`src/rtl/ncl_sync_source.sv`:
```
// Clocked-to-NCL boundary stage: issues binary words as alternating DATA/NULL dual-rail
// wavefronts, each paced by the synchronised completion of the downstream NCL stage.
module ncl_sync_source #(
    parameter int WIDTH       = 4,
    parameter int SYNC_STAGES = 2,
    parameter int CNT_W       = 16
) (
    input  logic                 clk,
    input  logic                 init_n,
    input  logic                 in_valid,
    output logic                 in_ready,
    input  logic [WIDTH-1:0]     in_data,
    output logic [2*WIDTH-1:0]   z,
    input  logic                 zcomp,
    output logic [CNT_W-1:0]     tok_cnt,
    output logic                 proto_err
);

    // state     | meaning
    // WAIT_NULL | z is NULL, waiting for downstream to report NULL (zs==0)
    // IDLE      | z is NULL, ring empty, ready for the next word
    // WAIT_DATA | z holds DATA, waiting for downstream to report DATA (zs==1)
    typedef enum logic [1:0] {
        WAIT_NULL = 2'd0,
        IDLE      = 2'd1,
        WAIT_DATA = 2'd2
    } state_t;

    state_t                 state, state_nxt;
    logic [SYNC_STAGES-1:0] sync_q;
    logic                   zs, zs_q;
    logic [2*WIDTH-1:0]     z_nxt, enc;
    logic [CNT_W-1:0]       tok_nxt;
    logic                   err_nxt;

    assign zs = sync_q[SYNC_STAGES-1];

    always_ff @(posedge clk or negedge init_n) begin
        if (!init_n) begin
            sync_q <= '0;
            zs_q   <= 1'b0;
        end else begin
            sync_q <= {sync_q[SYNC_STAGES-2:0], zcomp};
            zs_q   <= zs;
        end
    end

    always_comb begin
        enc = '0;
        for (int i = 0; i < WIDTH; i++) begin
            enc[2*i+1] = in_data[i];
            enc[2*i]   = ~in_data[i];
        end
    end

    always_ff @(posedge clk or negedge init_n) begin
        if (!init_n) begin
            state     <= WAIT_NULL;
            z         <= '0;
            tok_cnt   <= '0;
            proto_err <= 1'b0;
        end else begin
            state     <= state_nxt;
            z         <= z_nxt;
            tok_cnt   <= tok_nxt;
            proto_err <= err_nxt;
        end
    end

    // Edge checks use the registered zs so a level held across states is not misread.
    always_comb begin
        state_nxt = state;
        z_nxt     = z;
        tok_nxt   = tok_cnt;
        err_nxt   = proto_err;
        in_ready  = 1'b0;
        case (state)
            WAIT_NULL: begin
                z_nxt = '0;
                if (!zs) state_nxt = IDLE;
            end
            IDLE: begin
                in_ready = ~zs;
                if (zs && !zs_q) err_nxt = 1'b1;
                if (in_valid && !zs) begin
                    z_nxt     = enc;
                    tok_nxt   = tok_cnt + CNT_W'(1);
                    state_nxt = WAIT_DATA;
                end
            end
            WAIT_DATA: begin
                if (!zs && zs_q) err_nxt = 1'b1;
                if (zs) begin
                    z_nxt     = '0;
                    state_nxt = WAIT_NULL;
                end
            end
            default: begin
                z_nxt     = '0;
                state_nxt = WAIT_NULL;
            end
        endcase
    end

endmodule

```
`config.mk`:
```
export PLATFORM = ihp-sg13g2
export DESIGN_NAME = ncl_sync_source
export DESIGN_NICKNAME = d
export VERILOG_FILES = /design/src/rtl/ncl_sync_source.sv
export SDC_FILE = /design/constraint.sdc
export NUM_CORES = 1
export LEC_CHECK = 0
export ABC_AREA = 1
export BUFFER_PORTS_ARGS = -buffer_cell sg13g2_buf_2
export CORE_MARGIN = 22
export CORE_UTILIZATION = 56
export DETAILED_ROUTE_END_ITERATION = 8
export PLACE_DENSITY = 0.9
export SLEW_MARGIN = 20
export SYNTH_ARGS = -nofsm -noshare
export SYNTH_HDL_FRONTEND = slang
export SYNTH_SLANG_ARGS = --single-unit
export TNS_END_PERCENT = 50
```
`constraint.sdc`:
```
create_clock -name clk -period 2.15 [get_ports clk]
set_input_delay 0.3225 -clock clk [delete_from_list [all_inputs] [get_ports clk]]
set_output_delay 0.3225 -clock clk [all_outputs]
set_load 0.005 [all_outputs]
```
==> results by group, run 1 <==
Status
  • Status: finished, final reports clean

Clock tree
  • Post-cts hold buffer count: 0
  • CTS H-tree depth: 3
  • Clock Tree Root: buf_2
  • Post-CTS Resized: 0
  • Clock Sinks: 30
  • Num CTS Buffers: 9
  • Total setup buffers inserted after CTS: 0
  • CTS tree: built
  • CTS max path bufs: 2
  • Worst-skew pair later-pin latency: 230 ps
  • Clock transition at path regs: 50 ps

Cells and area
  • Synth-to-layout area growth: 19.2%
  • Filler Cell Count: 172
  • Ant. Diodes: 0
  • Register area: 1470 um2
  • Layout cell share with drive strength beyond 1: 31.1%
  • Multi-input logic area: 659 um2
  • Layout Nets: 172
  • Final core occ: 70.0%

Setup path
  • FF-to-FF setup slack: 610 ps
  • Worst Setup End Kind: register
  • Instance count on the critical path: 9
  • CP delay by family, top: simple AND/OR/NAND/NOR gates
  • RR Endpoint: tok_cnt[15]
  • Total buffers and inverters traversed by the critical path: 1
  • Crit-path slowest cell: nand4_1
  • Reg2reg path depth: 9
  • Worst Path Max Fanout: 5
  • CP Cell Sequence: inv_2 > nand2_2 > nor2_2 > nand4_1 > nor3_2 > nand3_1 > nor3_2 > nand3_1 > xnor2_1
  • Worst Setup EP: tok_cnt[15]
  • Worst r2r src: sync_q[1]
  • Arrival time worst endpoint: 1640 ps
  • CP startpoint: sync_q[1]
  • CP startpoint kind: register
  • Crit Path Class: reg2reg
  • Crit-path max cell delay: 230 ps
  • Worst Path Required: 2260 ps

Min path
  • Hold crit path type: in2reg

Logic synthesis
  • Synth Cell Area: 2240 um2
  • Synth area leader: dfrbpq_1
  • Number of synthesized register bits: 30
  • Syn. warnings: 1
  • Mapped Avg Cell Area: 19.4 um2
  • Synth unique cells: 17
  • Ranking of synthesized cells by area: dfrbpq_1 (66%), nand2_1 (5.8%), xnor2_1 (5.2%)
  • Seq/Total Area, Yosys: 65.7%
  • Top cell type's share of synthesized area: 65.7%
  • Mapped Cells: 115
  • Syn Nets: 123

Placed design
  • Post-DP HPWL: 3.10 mm
  • PortBufs: 33
  • RePlAce Congestion: 0.508

Timing
  • Tmin final: 1540 ps
  • Final Cycle Share: 71.4%
  • Max_slew headroom: 91.5%
  • F_max: 651 MHz
  • Final hold violation count: 0
  • Final setup viols: 0
  • RSZ-0062 raised after global routing: no
  • Max-fanout violation count: 0
  • Setup_tns: 0 ps
  • Layout Skew: 6.79 ps
  • Slew @ Worst Pin: 213 ps
  • Fin. max-slew vios: 0

Pwr
  • Peak supply drop: 3.32 mV
  • P_leak: 87.1 nW
  • PD cells: 487 nW/um2
  • Total power: 1.30 mW

Global route
  • Largest net degree at the start of global routing: 9
  • Gr usage total: 5.10%
  • Global routing usage on Metal4: 0%
  • Metal2 GRT Util: 13.4%
  • Initial antenna violation count: 0
  • Grt ovf: 0
  • Global-route wire length before repair: 5.86 mm
  • Global routing's busiest layer: Metal2
  • Grt Metal3 use: 7.73%
  • Vias in the first global route: 935

Routing
  • Remaining DRCs: 0
  • Via count: 910
  • Via density: 5.55
  • Wirelength, routed: 3.85 mm
  • Routed len/inst: 23.5 um
  • First drt pass iteration count: 4
  • Violation count after the first detailed-route iteration: 73
  • Post-route ant nets: 0

Floorplan
  • DIE HEIGHT: 107 um
  • Starting Density: 58.8%
  • Die W: 107 um
  • TAP cells: 0
  • Total die area: 11500 um2
  • Core ar.: 3800 um2
  • Row Count: 16
  • Ports: 34

Flow run
  • Max-cap violations: 0
final cells by class:
| type | instances | area share [%] |
|---|---|---|
| clock inverters | 2 | 0.409 |
| repair buffers | 38 | 12.6 |
| multi-input cells | 66 | 24.7 |
| inverters | 19 | 4.02 |
| flip-flops and latches | 30 | 55.2 |
| clock buffers | 9 | 3.07 |
cells in the final DEF, fill, tap and decap left out, drive strengths merged:
cell	count
inv	21
xnor2	8
nor2	6
o21ai	9
nor3	5
dfrbpq	30
xor2	3
nand4	2
nand2	20
nand3	6
nor2b	4
a21oi	2
or3	1
buf	47
registers in the layout, summed over array words and instances (netlist names):
register	flops
tok_cnt	16
z	8
state	2
sync_q	2
proto_err	1
zs_q	1
Yosys cell counts, drive strengths merged:
cell    count
a21oi       2
dfrbpq     30
inv        19
nand2      20
nand3       6
nand4       2
nor2        6
nor2b       4
nor3        5
o21ai       9
or3         1
xnor2       8
xor2        3
worst reg2reg max path: stages, from the launching register on:
cell	delay, ps
dfrbpq_1	210
inv_2	60
nand2_2	60
nor2_2	110
nand4_1	230
nor3_2	210
nand3_1	200
nor3_2	130
nand3_1	120
xnor2_1	110
worst min path at each step:
stage | start | endpoint | slack, ps | cells after the start
6_report | zcomp | sync_q[0] | 180 | 1
5_1_grt | zcomp | sync_q[0] | 150 | 1
4_1_cts | zcomp | sync_q[0] | 170 | 1
3_5_place_dp | sync_q[0] | sync_q[1] | 210 | 0
3_3_place_gp | sync_q[0] | sync_q[1] | 190 | 0
2_1_floorplan | sync_q[0] | sync_q[1] | 180 | 0
kinds of logic (layout without fill, tap and decap cells):
logic type / after synthesis / after routing / share of synthesized area (%)
xor gates and xnor gates: 11 / 11 / 7.14
DFF: 30 / 30 / 65.7
and+or+nand+nor: 44 / 44 / 17.9
AOI/OAI and AO/OA: 11 / 11 / 4.46
buffers and inverters: 19 / 68 / 4.79
power by group:
part           switching [mW]  internal (mW)
Sequential             0.0412          0.862
Combinational           0.104         0.0805
Clock                   0.124         0.0847
Total                   0.269           1.03
metal layers:
| metal | part of all wire, % | vias up | wire (um) |
|---|---|---|---|
| Metal4 | 1.8 | 0 | 68 |
| Metal1 | - | 480 | - |
| Metal3 | 46 | 24 | 1750 |
| Metal2 | 53 | 406 | 2030 |
| Metal5 | 0 | - | 0 |
metrics by stage:
step	setup WS, ps	instance area (um2)	cells	hold slack, ps
4_1_cts	614	2660	164	174
5_1_grt	400	2660	164	151
3_5_place_dp	503	2570	153	207
6_report	615	2660	164	182
2_1_floorplan	735	2240	115	184
3_3_place_gp	567	2570	153	188
Power figures use the tool's default switching activity.
==> inputs of run 2 (changes only) <==
Settings changed: ABC_AREA 1 to 0, CORE_UTILIZATION 56 to 47, PLACE_DENSITY 0.9 to 0.8.
Clock period 2.15 ns to 1.4 ns, I/O delays scaled along.
==> results by group, run 2 <==
Pwr
  • Peak supply drop: 3.83 mV
  • P_leak: 137 nW
  • PD cells: 757 nW/um2
  • Total power: 2.17 mW

Setup path
  • Worst r2r src: state[0]
  • CP delay by family, top: simple AND/OR/NAND/NOR gates
  • RR Endpoint: tok_cnt[14]
  • Total buffers and inverters traversed by the critical path: 1
  • Worst Setup End Kind: register
  • Worst Path Max Fanout: 8
  • Crit Path Class: reg2reg
  • Worst Path Required: 1490 ps
  • CP Cell Sequence: nor2b_2 > and3_1 > buf_1 > nand4_1 > xnor2_1
  • Reg2reg path depth: 5
  • Crit-path max cell delay: 240 ps
  • FF-to-FF setup slack: 290 ps
  • Crit-path slowest cell: dfrbpq_1
  • Arrival time worst endpoint: 1200 ps
  • CP startpoint: state[0]
  • CP startpoint kind: register

Logic synthesis
  • Synth Cell Area: 2400 um2
  • Main synth FF type: dfrbpq_1
  • Number of synthesized register bits: 30
  • Ranking of synthesized cells by area: dfrbpq_1 (61%), xnor2_1 (7.3%), nand2_1 (3.9%)
  • Synth unique cells: 23
  • Synth area leader: dfrbpq_1
  • Seq/Total Area, Yosys: 61.3%
  • Syn Nets: 127
  • Syn. warnings: 1
  • Top post-synthesis cells by count: dfrbpq_1 (30), nand2_1 (13), xnor2_1 (12)
  • Top cell type's share of synthesized area: 61.3%
  • Mapped Cells: 119
  • Mapped Avg Cell Area: 20.1 um2
  • Most common cell in the netlist: dfrbpq_1

Floorplan
  • Core ar.: 4830 um2
  • Row Count: 18
  • Die W: 115 um
  • Total die area: 13300 um2
  • TAP cells: 0
  • DIE HEIGHT: 115 um
  • Ports: 34
  • Starting Density: 49.6%

Cells and area
  • Layout Nets: 177
  • Synth-to-layout area growth: 19.5%
  • Commonest non-fill, non-tap cell in the layout: buf_2
  • Layout cell share with drive strength beyond 1: 28.4%
  • Biggest register: tok_cnt
  • Ant. Diodes: 0
  • Largest register FFs: 16
  • Biggest registers after layout: tok_cnt: 16 flops, z: 8 flops
  • Design area: 2860 um2
  • Final core occ: 59.3%
  • Commonest non-fill, non-tap cells in the layout: buf_2 (33), dfrbpq_1 (30), nand2_1 (13), xnor2_1 (12), buf_1 (10)
  • Filler Cell Count: 257

Timing
  • RSZ-0062 raised after global routing: no
  • Max-fanout violation count: 0
  • Final hold violation count: 0
  • Max_slew headroom: 85.6%
  • Slew @ Worst Pin: 361 ps
  • F_max: 903 MHz
  • Final Cycle Share: 79.1%
  • Tmin final: 1110 ps
  • Setup_tns: 0 ps
  • Final WS setup: 292 ps
  • Layout Skew: 4.70 ps
  • Fin. max-slew vios: 0
  • Final setup viols: 0

Placed design
  • Post-DP HPWL: 3.35 mm
  • Post-Place Worst Slack: 305 ps
  • PortBufs: 33
  • Placed cell area: 2720 um2
  • RePlAce Congestion: 0.527

Clock tree
  • Worst-skew pair later-pin latency: 210 ps
  • Num CTS Buffers: 9
  • Clock Sinks: 30
  • Total setup buffers inserted after CTS: 0
  • Clock Tree Root: buf_4
  • Clock transition at path regs: 40 ps
  • CTS tree: built
  • Post-cts hold buffer count: 0
  • CTS max path bufs: 2
  • Post-CTS Resized: 0
  • CTS H-tree depth: 3

Min path
  • Worst Hold Depth: 1
  • WHS Endpoint: sync_q[0]
  • Hold crit path type: in2reg
  • Hold Startpoint: zcomp

Routing
  • Remaining DRCs: 0
  • Routed len/inst: 25.4 um
  • Violation count after the first detailed-route iteration: 62
  • Via count: 997
  • Post-route ant nets: 0
  • First drt pass iteration count: 4
  • Wirelength, routed: 4.29 mm
  • Via density: 5.90

Global route
  • Grt ovf: 0
  • Initial antenna violation count: 0
  • Vias in the first global route: 998
  • Largest net degree at the start of global routing: 9
  • Gr usage total: 4.68%
  • Global-route wire length before repair: 6.71 mm

Flow run
  • Max-cap violations: 0

Status
  • Status: finished, final reports clean
-- run 2: cell count changes after synthesis, sizes merged, moves of 2 or more --
cell / before / now
xnor2: 8 / 12
nor3: 5 / 1
nand2b: 0 / 3
a22oi: 0 / 8
buf: 0 / 4
and4: 0 / 2
and3: 0 / 2
nand2: 20 / 13
and2: 0 / 3
inv: 19 / 4
-- run 2: final cells by class --
type / count / area [um2] / share of cell area, %
Sequential cell: 30 / 1470 / 51.3
Multi-Input combinational cell: 81 / 860 / 30.0
Timing Repair Buffer: 43 / 372 / 13.0
Clock buffer: 9 / 131 / 4.56
Inverter: 4 / 21.8 / 0.760
Clock inverter: 2 / 10.9 / 0.380
-- run 2: worst max path at each step --
stage / depth (start not counted) / end
detailed placement: 6 / tok_cnt[14]
floorplan: 5 / tok_cnt[11]
finish: 5 / tok_cnt[14]
CTS: 5 / tok_cnt[14]
global placement: 6 / tok_cnt[11]
global route: 5 / tok_cnt[14]
-- run 2: metrics by stage --
stage               hold WS [ps]  std cells
floorplan                    184        119
global placement             184        158
detailed placement           186        158
CTS                         75.1        169
global route                61.3        169
finish                      84.6        169
-- run 2: power breakdown --
| group | total (mW) | internal (mW) | switching (mW) |
|---|---|---|---|
| combinational | 0.316 | 0.146 | 0.170 |
| sequential | 1.42 | 1.33 | 0.0874 |
| clock | 0.434 | 0.239 | 0.195 |
-- run 2: logic make-up after synthesis --
| group | after synthesis | share of synthesized area (%) |
|---|---|---|
| compound gates | 19 | 7.79 |
| xor+xnor | 16 | 9.69 |
| flops | 30 | 61.3 |
| simple gates | 46 | 18.4 |
| buf+inv | 8 | 2.80 |
-- run 2: per-layer routing --
| layer | vias up | routed length [um] | global-route usage [%] |
|---|---|---|---|
| Metal1 | 526 | - | - |
| Metal2 | 455 | 2250 | 11.7 |
| Metal3 | 16 | 1980 | 7.50 |
| Metal4 | 0 | 63 | 0 |
| Metal5 | - | 0 | 0 |
